`src/rtl/pipeline_sequencer.sv`:
```
// Frame-aligned sequencer: camera configuration bring-up with retry, pipeline
// flush on configuration change, and freeze handling on frame boundaries.
module pipeline_sequencer #(
  parameter int FLUSH_CYCLES = 16,
  parameter int CFG_TIMEOUT  = 1048576
) (
  input  logic       CLK,
  input  logic       RST,
  input  logic       i_mode,
  input  logic       i_sobel,
  input  logic       i_gaussian,
  input  logic       i_freeze,
  input  logic       i_sof,
  input  logic       i_cfg_done,
  output logic       o_cam_start,
  output logic       o_pipe_flush,
  output logic       o_mode,
  output logic       o_sobel_enable,
  output logic       o_gaussian_enable,
  output logic       o_frozen,
  output logic [2:0] o_state
);

  localparam int CW = (CFG_TIMEOUT > 2) ? $clog2(CFG_TIMEOUT) : 1;
  localparam logic [CW-1:0] TIMEOUT_LAST = CW'(CFG_TIMEOUT - 1);
  localparam logic [CW-1:0] FLUSH_LAST   = CW'(FLUSH_CYCLES - 1);

  typedef enum logic [2:0] {
    INIT     = 3'd0,
    CFG_WAIT = 3'd1,
    FLUSH    = 3'd2,
    WAIT_SOF = 3'd3,
    RUN      = 3'd4,
    FROZEN   = 3'd5
  } state_t;

  state_t        state;
  logic [CW-1:0] cnt;
  logic          freeze_pending;
  logic [3:0]    sync_meta;
  logic [3:0]    sync_sw;
  logic          sw_mode;
  logic          sw_sobel;
  logic          sw_gaussian;
  logic          sw_freeze;
  logic          cfg_change;

  // Raw switches are asynchronous to CLK; two flops before any use.
  always_ff @(posedge CLK or posedge RST) begin
    if (RST) begin
      sync_meta <= '0;
      sync_sw   <= '0;
    end else begin
      sync_meta <= {i_freeze, i_gaussian, i_sobel, i_mode};
      sync_sw   <= sync_meta;
    end
  end

  assign sw_mode     = sync_sw[0];
  assign sw_sobel    = sync_sw[1];
  assign sw_gaussian = sync_sw[2];
  assign sw_freeze   = sync_sw[3];
  assign cfg_change  = {sw_gaussian, sw_sobel, sw_mode} !=
                       {o_gaussian_enable, o_sobel_enable, o_mode};
  assign o_state     = state;

  always_ff @(posedge CLK or posedge RST) begin
    if (RST) begin
      state             <= INIT;
      cnt               <= '0;
      freeze_pending    <= 1'b0;
      o_cam_start       <= 1'b0;
      o_pipe_flush      <= 1'b1;
      o_mode            <= 1'b0;
      o_sobel_enable    <= 1'b0;
      o_gaussian_enable <= 1'b0;
      o_frozen          <= 1'b0;
    end else begin
      o_cam_start <= 1'b0;
      cnt         <= (cnt == '1) ? cnt : cnt + 1'b1;

      case (state)
        // After reset the start pulse is raised here; on a retry it was
        // already raised together with the transition back into INIT.
        INIT: begin
          if (!o_cam_start) begin
            o_cam_start <= 1'b1;
          end else begin
            state <= CFG_WAIT;
            cnt   <= '0;
          end
        end

        CFG_WAIT: begin
          if (i_cfg_done) begin
            state <= FLUSH;
            cnt   <= '0;
          end else if (cnt == TIMEOUT_LAST) begin
            state       <= INIT;
            o_cam_start <= 1'b1;
            cnt         <= '0;
          end
        end

        FLUSH: begin
          if (cnt == FLUSH_LAST) begin
            state <= WAIT_SOF;
            cnt   <= '0;
          end
        end

        // New configuration becomes active exactly on a frame boundary.
        WAIT_SOF: begin
          if (i_sof) begin
            state             <= RUN;
            cnt               <= '0;
            o_mode            <= sw_mode;
            o_sobel_enable    <= sw_sobel;
            o_gaussian_enable <= sw_gaussian;
            freeze_pending    <= 1'b0;
            o_pipe_flush      <= 1'b0;
          end
        end

        // A configuration change wins over a pending freeze on the same SOF.
        RUN: begin
          if (cfg_change) begin
            state        <= FLUSH;
            cnt          <= '0;
            o_pipe_flush <= 1'b1;
          end else begin
            freeze_pending <= sw_freeze;
            if ((sw_freeze || freeze_pending) && i_sof) begin
              state        <= FROZEN;
              cnt          <= '0;
              o_pipe_flush <= 1'b1;
              o_frozen     <= 1'b1;
            end
          end
        end

        FROZEN: begin
          if (!sw_freeze) begin
            state          <= FLUSH;
            cnt            <= '0;
            o_frozen       <= 1'b0;
            freeze_pending <= 1'b0;
          end
        end

        default: begin
          state        <= INIT;
          cnt          <= '0;
          o_pipe_flush <= 1'b1;
          o_frozen     <= 1'b0;
        end
      endcase
    end
  end

endmodule

```
`config.mk`:
```
export PLATFORM = asap7
export DESIGN_NAME = pipeline_sequencer
export DESIGN_NICKNAME = d
export VERILOG_FILES = /design/src/rtl/pipeline_sequencer.sv
export SDC_FILE = /design/constraint.sdc
export NUM_CORES = 1
export LEC_CHECK = 0
export BUFFER_PORTS_ARGS = -buffer_cell BUFx4_ASAP7_75t_R
export CORE_ASPECT_RATIO = 1.5
export CORE_UTILIZATION = 50
export CORNER = WC
export DETAILED_ROUTE_END_ITERATION = 8
export PLACE_DENSITY = 0.72
export SLEW_MARGIN = 20
export SYNTH_ARGS = -nofsm -noshare
export SYNTH_HDL_FRONTEND = slang
export SYNTH_SLANG_ARGS = --single-unit
```
`constraint.sdc`:
```
# times in ps, capacitances in fF
create_clock -name CLK -period 700 [get_ports CLK]
set_input_delay 140 -clock CLK [delete_from_list [all_inputs] [get_ports CLK]]
set_output_delay 140 -clock CLK [all_outputs]
set_load 2 [all_outputs]
```
==> flow_summary.json, run 1 <==
{
  "switching_share_pct": 40.4,
  "setup_viol_count_final": 0,
  "power_frac_comb_pct": 48.2,
  "synth_area_per_cell_um2": 0.154,
  "synth.top_cell.area_share_pct": 49.0,
  "drtAntennaViolNets": 0,
  "place.gp.congestion": 0.507,
  "post-route-util_pct": 60.3,
  "core-area_um2": 57.0,
  "r2r_setup_slack_ps": 159,
  "netlist_area_um2": 29.4,
  "netlist_top_cells_count": "DFFASRHQNx1, INVx1, NAND2x1",
  "postCtsSetupBuffers": 0,
  "ctsHoldBuffers": 0,
  "crit_fanout": 22,
  "vias": 1854,
  "m2_length_um": 153,
  "synth.yosys.seq_area_share_pct": 49.0,
  "ioPinCount": 17,
  "gr-total-overflow": 0,
  "required_ps": 776,
  "cts_buffers": 5,
  "synth-main-ff-cell": "DFFASRHQNx1",
  "cts_max_level": 2,
  "synth.most_common_cell": "DFFASRHQNx1",
  "end_kind": "flip-flop",
  "finalSetupTns_ps": 0,
  "start_util_pct": 51.6,
  "rsz0062_at_grt": "no",
  "clk_latency_ps": 81,
  "cts_resized": 0,
  "start_kind": "flip-flop",
  "drcViolationCount": 0,
  "synth_top_area_cell": "DFFASRHQNx1",
  "grt_use_total_pct": 6.53,
  "p_clk_share_pct": 15.2,
  "hold_viol": 0,
  "wl_per_cell_um": 1.48,
  "async_reset_ff_share_pct": 100,
  "grt_start_max_net_pins": 26,
  "grt_pass1_wl_um": 775,
  "ys_ff_latch": 38,
  "yosysUniqueCellTypes": 33,
  "portBuffers": 16,
  "num_antenna_cells": 0,
  "synth_top_cells_by_area": "DFFASRHQNx1, OA21x2, XOR2x2, NAND2x1, OAI21x1",
  "wl_m4_um": 28,
  "ff_latch_area_um2": 14.4,
  "clock-sinks": 38,
  "first_global_vias": 1772,
  "pwr-share-seq_pct": 36.6,
  "dp_hpwl_um": 351,
  "p_sw_w": 0.0000666,
  "viasPerCell": 5.96,
  "tightestPinTransition_ps": 226,
  "p_int_w": 0.0000979,
  "drv_cap": 0,
  "ir_drop_mv": 1.21,
  "worstSetupPathType": "flip-flop to flip-flop",
  "die_h_um": 11.4,
  "ys.warnings.count": 1,
  "holdWs_ps": 57.1,
  "drive_above_1_share_pct": 32.1,
  "dieWidth_um": 8.26,
  "clock_skew_ps": 9.45,
  "num-fill-cells": 345,
  "slew_headroom_pct": 29.5,
  "drt_iter0_markers": 49,
  "wl_m3_um": 263,
  "finalCritPeriodShare_pct": 77.3,
  "rows": 34,
  "max_freq_mhz": 1850,
  "dieArea_um2": 94.1,
  "fin_crit_ps": 541,
  "syn_to_final_growth_pct": 17.0,
  "pwr_density_cell_nw_per_um2": 4790,
  "firstDrtPassIters": 2,
  "cts_tree": "done",
  "fin_nets": 250,
  "netlist_instances": 191,
  "hold_path.class": "flip-flop to flip-flop",
  "clock_path_buffers": 2,
  "clk_pin_slew_ps": 58,
  "cts-root-buf": "BUFx2",
  "multiInputGateArea_um2": 13.0,
  "finalWirelength_um": 459,
  "crit_arrival_ps": 617,
  "status": "complete, no violations",
  "final_max_slew_viol_count": 0,
  "p_leak_nw": 330
}
==> logic make-up after synthesis <==
kind of cell / Yosys count / share of synthesized area, %
compound gates: 42 / 16.6
flops: 38 / 49.0
other cells: 1 / 0.149
simple gates: 67 / 22.0
buf+inv: 33 / 6.75
xor+xnor: 10 / 5.46
==> power groups by stage <==
stage / Clock, W / Sequential [W] / Combinational, W
floorplan: 0 / 0.0000568 / 0.0000708
global placement: 0 / 0.0000614 / 0.0000794
detailed placement: 0 / 0.0000617 / 0.0000796
CTS: 0.0000258 / 0.0000604 / 0.0000801
global route: 0.0000273 / 0.0000612 / 0.0000835
finish: 0.0000251 / 0.0000603 / 0.0000795
==> layout by cell type (no fill, tap or decap), types with 2 or more instances in the layout <==
cell / synthesis / routed
BUFx4: 0 / 16
XNOR2x2: 3 / 3
OAI21x1: 9 / 9
AO22x1: 2 / 2
OA21x2: 11 / 11
NOR2x1: 3 / 3
AND3x1: 9 / 9
BUFx2: 5 / 7
DFFASRHQNx1: 38 / 38
AND4x1: 8 / 8
OR2x4: 2 / 2
INVx1: 21 / 20
OA211x2: 7 / 7
XOR2x2: 7 / 7
INVx2: 1 / 2
NAND3x1: 2 / 2
AOI21x1: 2 / 2
AO21x1: 6 / 6
OR4x2: 4 / 4
NAND2x1: 12 / 12
INVx3: 0 / 2
AND2x2: 9 / 9
OR2x2: 3 / 3
AO31x2: 2 / 2
TIEHIx1: 1 / 38
OR3x1: 11 / 11
==> per-stage QoR <==
stage	cells	worst slack [ps]	area [um2]	power, W
6_report	311	159	34.4	0.000165
5_1_grt	311	141	34.4	0.000172
4_1_cts	311	159	34.4	0.000166
3_5_place_dp	303	166	33.8	0.000141
3_3_place_gp	303	173	33.8	0.000141
2_1_floorplan	228	207	31.0	0.000128
==> layout make-up <==
| type | count | area share (%) |
|---|---|---|
| Timing Repair Buffer | 18 | 5.17 |
| Inverter | 22 | 2.88 |
| Tap cell | 68 | 5.77 |
| Multi-Input combinational cell | 119 | 37.7 |
| Clock inverter | 3 | 0.721 |
| Sequential cell | 38 | 41.9 |
| Clock buffer | 5 | 1.06 |
| Tie cell | 38 | 4.83 |
==> final timing paths <==
path,startpoint,endpoint,depth (start not counted)
setup reg to reg,cnt[1],cnt[17],5
setup / recovery,cnt[1],cnt[17],5
min in group asynchronous,RST,cnt[9],2
hold / removal,sync_meta[1],sync_sw[1],1
max in group asynchronous,RST,cnt[3],3
hold reg to reg,sync_meta[1],sync_sw[1],1
==> per-layer routing <==
metal  global-route usage [%]  part of all wire (%)  vias up
M1                          -                     -      715
M2                       12.6                    33     1057
M3                       15.0                    57       68
M4                       1.83                   6.1       14
M5                       2.15                   2.8        0
M6                          0                     0        0
M7                          0                     0        -
==> flip-flops by register name, indices dropped and copies added (netlist names) <==
| register | flops |
|---|---|
| cnt | 20 |
| sync_meta | 4 |
| sync_sw | 4 |
| o_state | 3 |
| freeze_pending | 1 |
| o_cam_start | 1 |
| o_frozen | 1 |
| o_gaussian_enable | 1 |
| o_mode | 1 |
| o_pipe_flush | 1 |
| o_sobel_enable | 1 |
==> worst max-delay path, cell delays in order, from the launching register on <==
cell and delay (ps):
DFFASRHQNx1 125, OR5x2 107, OR3x1 77, OAI21x1 42
NAND3x1 80, OA211x2 101
Note: power is estimated with default switching activity, not from simulation.
==> run 2, diff against run 1 <==
--- a/config.mk
+++ b/config.mk
@@ -10,7 +10,7 @@
 export CORE_UTILIZATION = 50
 export CORNER = WC
 export DETAILED_ROUTE_END_ITERATION = 8
-export PLACE_DENSITY = 0.72
+export PLACE_DENSITY = 0.75
 export SLEW_MARGIN = 20
 export SYNTH_ARGS = -nofsm -noshare
 export SYNTH_HDL_FRONTEND = slang
==> constraint.sdc (replaced) <==
# times in ps, capacitances in fF
create_clock -name CLK -period 460 [get_ports CLK]
set_input_delay 92 -clock CLK [delete_from_list [all_inputs] [get_ports CLK]]
set_output_delay 92 -clock CLK [all_outputs]
set_load 2 [all_outputs]
==> run 2 against run 1 <==
Effect of this change: the flow now finishes with violations (setup timing); worst hold slack lost 42 ps; die area is the same; sequential share of layout area shrank 2.3 points; via count grew 6.6%; wire length grew 7.0%; global-route usage grew 0.44 points; cell count grew 7.7%; clock-buffer cell count grew 2; design area grew 5.9%; largest cell class unchanged.
==> flow_summary.json, run 2 (synthesized netlist as in run 1, its figures left out) <==
{
  "cp_common_cell": "OR4x2",
  "slowest_delay_ps": 101,
  "drcViolationCount": 0,
  "largest_reg_flops": 20,
  "cts_buffers": 5,
  "end_kind": "flip-flop",
  "num-fill-cells": 316,
  "clock_skew_ps": 8.46,
  "rows": 34,
  "cts_max_level": 2,
  "setup_slack_ps": -5.97,
  "clk_pin_slew_ps": 54,
  "ir_drop_mv": 2.44,
  "finalCritPeriodShare_pct": 101,
  "first_global_vias": 1905,
  "gr-total-overflow": 0,
  "critPathTopFamily": "simple AND/OR/NAND/NOR gates",
  "layout.cells.non_filler": 335,
  "ioPinCount": 17,
  "grt_use_total_pct": 6.97,
  "clk_latency_ps": 78,
  "required_ps": 510,
  "ff_latch_area_um2": 14.4,
  "clock_path_buffers": 2,
  "reg_top3": "cnt: 20 flops, sync_meta: 4 flops, sync_sw: 4 flops",
  "clock-sinks": 38,
  "grt_start_max_net_pins": 20,
  "dpl-instance-area_um2": 35.4,
  "fin_nets": 274,
  "hold_path.class": "input port to flip-flop",
  "cts_tree": "done",
  "status": "complete, but fails checks",
  "die_h_um": 11.4,
  "dp_hpwl_um": 386,
  "layout_common_cells": "DFFASRHQNx1, TIEHIx1, BUFx2",
  "tightestPinTransition_ps": 131,
  "max_freq_mhz": 2150,
  "firstDrtPassIters": 4,
  "slowest_stage": "DFFASRHQNx1",
  "place.gp.congestion": 0.513,
  "post-route-util_pct": 63.9,
  "fin_crit_ps": 466,
  "slew_headroom_pct": 59.0,
  "syn_to_final_growth_pct": 24.0,
  "vias": 1976,
  "wl_m4_um": 40,
  "setup_viol_count_final": 1,
  "core-area_um2": 57.0,
  "viasPerCell": 5.90,
  "final_max_slew_viol_count": 0,
  "p_leak_nw": 370,
  "dr.max_layer_used": "M5",
  "hold_viol": 0,
  "wl_m3_um": 285,
  "grt_pass1_wl_um": 821,
  "drt_iter0_markers": 24,
  "rsz0062_at_grt": "yes",
  "multiInputGateArea_um2": 13.0,
  "dieArea_um2": 94.1,
  "ctsHoldBuffers": 0,
  "regMostFlops": "cnt",
  "worstSetupPathType": "flip-flop to flip-flop",
  "crit_fanout": 5,
  "pwr_density_cell_nw_per_um2": 7500,
  "final_area_um2": 36.4,
  "cts-root-buf": "BUFx2",
  "start_util_pct": 51.6,
  "start_kind": "flip-flop",
  "dieWidth_um": 8.26,
  "pre_cts_ws_ps": 1.46,
  "crit_chain": "OR5x2 > OR4x2 > OR4x2 > XOR2x2 > AND2x2",
  "drtAntennaViolNets": 0,
  "crit_arrival_ps": 516,
  "finalSetupTns_ps": -5.97,
  "finalWirelength_um": 491,
  "portBuffers": 16,
  "wl_per_cell_um": 1.47,
  "m2_length_um": 152,
  "dp_cells": 325,
  "failed_checks": "setup timing",
  "drv_cap": 0,
  "drive_above_1_share_pct": 38.6,
  "num_antenna_cells": 0,
  "critPathBufInv": 0
}
## run 2: changes by cell type in the layout (fill, tap and decap cells not counted)
cell,delta
BUFx10,+2
BUFx2,+21
BUFx3,+3
INVx3,-1
INVx5,-1
OR3x1,-1
OR3x2,+1
## run 2: worst paths after layout
kind                            slack (ps)  depth (start not counted)    startpoint      endpoint
min in group asynchronous               42                          2           RST  sync_meta[0]
worst min register to register          57                          1  sync_meta[2]    sync_sw[2]
worst max register to register          -6                          5        cnt[3]       cnt[13]
max in group asynchronous              296                          3           RST  sync_meta[2]
worst min-delay path                    15                          1       i_sobel  sync_meta[1]
worst max-delay path                    -6                          5        cnt[3]       cnt[13]
## run 2: final cells by class
class,count,share of cell area (%)
inverter,22,2.72
timing repair buffer,42,9.80
sequential,38,39.5
clock buffer,7,2.12
tie,38,4.56
clock inverter,1,0.200
multi-input combinational,119,35.6
tap,68,5.44
## run 2: timing repair
| action | 4_1_cts | 5_1_grt |
|---|---|---|
| setup buffers | 1 | 1 |
| pin swaps | 0 | 5 |
| gates resized for setup | 0 | 2 |
| setup endpoints to repair | 1 | 18 |
## run 2: power by group
part | total [W] | switching (W) | internal [W]
logic | 0.000142 | 0.0000700 | 0.0000718
clock network | 0.0000478 | 0.0000241 | 0.0000237
registers | 0.0000833 | 0.00000784 | 0.0000753
## run 2: worst reg2reg max path, delay by kind of cell (launching register included)
family	cells	stage delay, ps
xor+xnor	1	54
simple gates	4	285
flops	1	101
## run 2: stage by stage
| stage | hold WS [ps] | total power, W |
|---|---|---|
| finish | 15.4 | 0.000273 |
| global route | 4.83 | 0.000285 |
| CTS | 12.5 | 0.000272 |
| detailed placement | 67.7 | 0.000224 |
| global placement | 67.3 | 0.000223 |
| floorplan | 67.2 | 0.000196 |
## run 2: layer usage
metal	vias to the layer above	GRT usage [%]
M7	-	0
M5	0	2.10
M6	0	0
M4	13	2.00
M2	1098	12.7
M3	102	16.8
M1	763	-
==> run 3, diff against run 2 <==
--- a/config.mk
+++ b/config.mk
@@ -10,7 +10,7 @@
 export CORE_UTILIZATION = 50
 export CORNER = WC
 export DETAILED_ROUTE_END_ITERATION = 8
-export PLACE_DENSITY = 0.75
+export PLACE_DENSITY = 0.73
 export SLEW_MARGIN = 20
 export SYNTH_ARGS = -nofsm -noshare
 export SYNTH_HDL_FRONTEND = slang
==> constraint.sdc (replaced) <==
# times in ps, capacitances in fF
create_clock -name CLK -period 460 [get_ports CLK]
set_input_delay 46 -clock CLK [delete_from_list [all_inputs] [get_ports CLK]]
set_output_delay 46 -clock CLK [all_outputs]
set_load 2 [all_outputs]
==> run 3 against run 2 <==
Effect of this change: the run still ends with setup timing unresolved; first-iteration DRC count increased by 42%; design area increased by 1.8%; clock-buffer cell count unchanged; critical path depth unchanged; sequential share of layout area decreased by 0.68 points; maximum frequency increased by 0.37%; via count decreased by 0.25%; register-to-register slack improved by 2 ps; cell count increased by 2.4%; power increased by 0.70%; core utilization increased by 1.1 points; clock power about the same.
==> flow_summary.json, run 3 (synthesized netlist as in run 1, its figures left out) <==
{
  "place.gp.congestion": 0.507,
  "rsz0062_at_grt": "yes",
  "reg2regPathDepth": 5,
  "vias": 1971,
  "cts-root-buf": "BUFx2",
  "portBuffers": 16,
  "cts_max_level": 2,
  "p_leak_nw": 381,
  "drive_above_1_share_pct": 40.4,
  "pwr-share-seq_pct": 30.9,
  "layout_common_cells": "DFFASRHQNx1, TIEHIx1, BUFx2",
  "p_sw_w": 0.000103,
  "crit_arrival_ps": 515,
  "drcViolationCount": 0,
  "final_max_slew_viol_count": 0,
  "slowest_delay_ps": 101,
  "status": "complete, but fails checks",
  "path_depth": 5,
  "failed_checks": "setup timing",
  "regMostFlops": "cnt",
  "fin_nets": 282,
  "viasPerCell": 5.75,
  "crit_chain": "OR5x2 > OR4x2 > OR4x2 > XOR2x2 > AND2x2",
  "first_global_vias": 1922,
  "core-area_um2": 57.0,
  "hold_path.class": "input port to asynchronous set/reset pin",
  "clk_pin_slew_ps": 52,
  "num_antenna_cells": 0,
  "drt_iter0_markers": 34,
  "critPathTopFamily": "simple AND/OR/NAND/NOR gates",
  "grt_use_total_pct": 7.02,
  "firstDrtPassIters": 3,
  "dp_hpwl_um": 374,
  "p_clk_share_pct": 17.3,
  "largest_reg_flops": 20,
  "finalCritPeriodShare_pct": 101,
  "finalSetupTns_ps": -4.23,
  "dieArea_um2": 94.1,
  "die_h_um": 11.4,
  "dieWidth_um": 8.26,
  "crit_fanout": 5,
  "hold_viol": 0,
  "reg_top3": "cnt: 20 flops, sync_meta: 4 flops, sync_sw: 4 flops",
  "wl_per_cell_um": 1.43,
  "critPathBufInv": 0,
  "required_ps": 511,
  "cts_tree": "done",
  "ir_drop_mv": 2.15,
  "gr-total-overflow": 0,
  "fin_crit_ps": 464,
  "syn_to_final_growth_pct": 26.1,
  "grt_start_max_net_pins": 24,
  "clock_skew_ps": 8.23,
  "cts_resized": 0,
  "start_kind": "flip-flop",
  "setup_viol_count_final": 1,
  "start_util_pct": 51.6,
  "power_frac_comb_pct": 51.7,
  "clk_latency_ps": 78,
  "max_freq_mhz": 2150,
  "ioPinCount": 17,
  "worstSetupPathType": "flip-flop to flip-flop",
  "drv_cap": 0,
  "rows": 34,
  "end_kind": "flip-flop",
  "dp_cells": 326,
  "clock_path_buffers": 2,
  "drtAntennaViolNets": 0,
  "clock-sinks": 38,
  "finalWirelength_um": 489,
  "grt_pass1_wl_um": 825,
  "tightestPinTransition_ps": 158,
  "slowest_stage": "DFFASRHQNx1",
  "cp_common_cell": "OR4x2",
  "slew_headroom_pct": 50.8,
  "layout.cells.non_filler": 343,
  "p_int_w": 0.000172,
  "num-fill-cells": 290,
  "setup_slack_ps": -4.23,
  "switching_share_pct": 37.3,
  "cts_buffers": 5,
  "pwr_density_cell_nw_per_um2": 7420,
  "power_w": 0.000275
}
## run 3: changes by cell type in the layout (fill, tap and decap cells not counted)
cell	before	now
BUFx3	3	2
BUFx6f	0	1
BUFx2	28	36
## run 3: timing repair
item                                   in CTS  in global routing
endpoints found under the hold margin       4                  0
setup endpoints to repair                   1                  3
setup buffers                               0                  1
hold buffers                                8                  0
## run 3: path summary, 6_finish.rpt
kind                                    from           end  slack, ps
worst max-delay path                  cnt[3]       cnt[13]         -4
worst min-delay path                     RST        o_mode          8
worst max register to register        cnt[3]       cnt[13]         -4
worst min register to register  sync_meta[2]    sync_sw[2]         62
max in group asynchronous                RST        cnt[1]        322
min in group CLK                       i_sof  o_pipe_flush         15
## run 3: metal layers
metal,vias up,GRT usage [%],share of wire [%],wire (um)
M3,81,16.3,57,277
M4,17,1.74,5.9,29
M5,0,2.71,3.5,17
M7,-,0,0,0
M1,779,-,-,-
M6,0,0,0,0
M2,1094,13.2,34,165
## run 3: through the flow
| step | util (%) | hold slack, ps | worst slack [ps] | instance area (um2) |
|---|---|---|---|---|
| final | 65.0 | 7.70 | -4.23 | 37.1 |
| after floorplan | - | 27.1 | -29.7 | 31.1 |
| after global placement | 62.3 | 64.5 | 8.54 | 35.5 |
| after CTS | 64.8 | 5.65 | -4.58 | 36.9 |
| after detailed placement | 62.3 | 64.7 | 3.61 | 35.5 |
| after global routing | 65.0 | 4.63 | -12.8 | 37.1 |
## run 3: power groups by stage
stage | clock [W] | sequential [W] | combinational, W
after CTS | 0.0000485 | 0.0000862 | 0.000139
after global placement | 0 | 0.0000878 | 0.000137
after floorplan | 0 | 0.0000865 | 0.000110
final | 0.0000477 | 0.0000851 | 0.000142
after global routing | 0.0000506 | 0.0000858 | 0.000149
after detailed placement | 0 | 0.0000881 | 0.000138
## run 3: layout make-up
type	count	area, um2	area share [%]
Timing Repair Buffer	50	4.21	11.4
Inverter	22	0.991	2.67
Clock buffer	7	0.773	2.08
Multi-Input combinational cell	119	13.0	35.0
Tap cell	68	1.98	5.35
Clock inverter	1	0.0729	0.197
Tie cell	38	1.66	4.48
Sequential cell	38	14.4	38.9
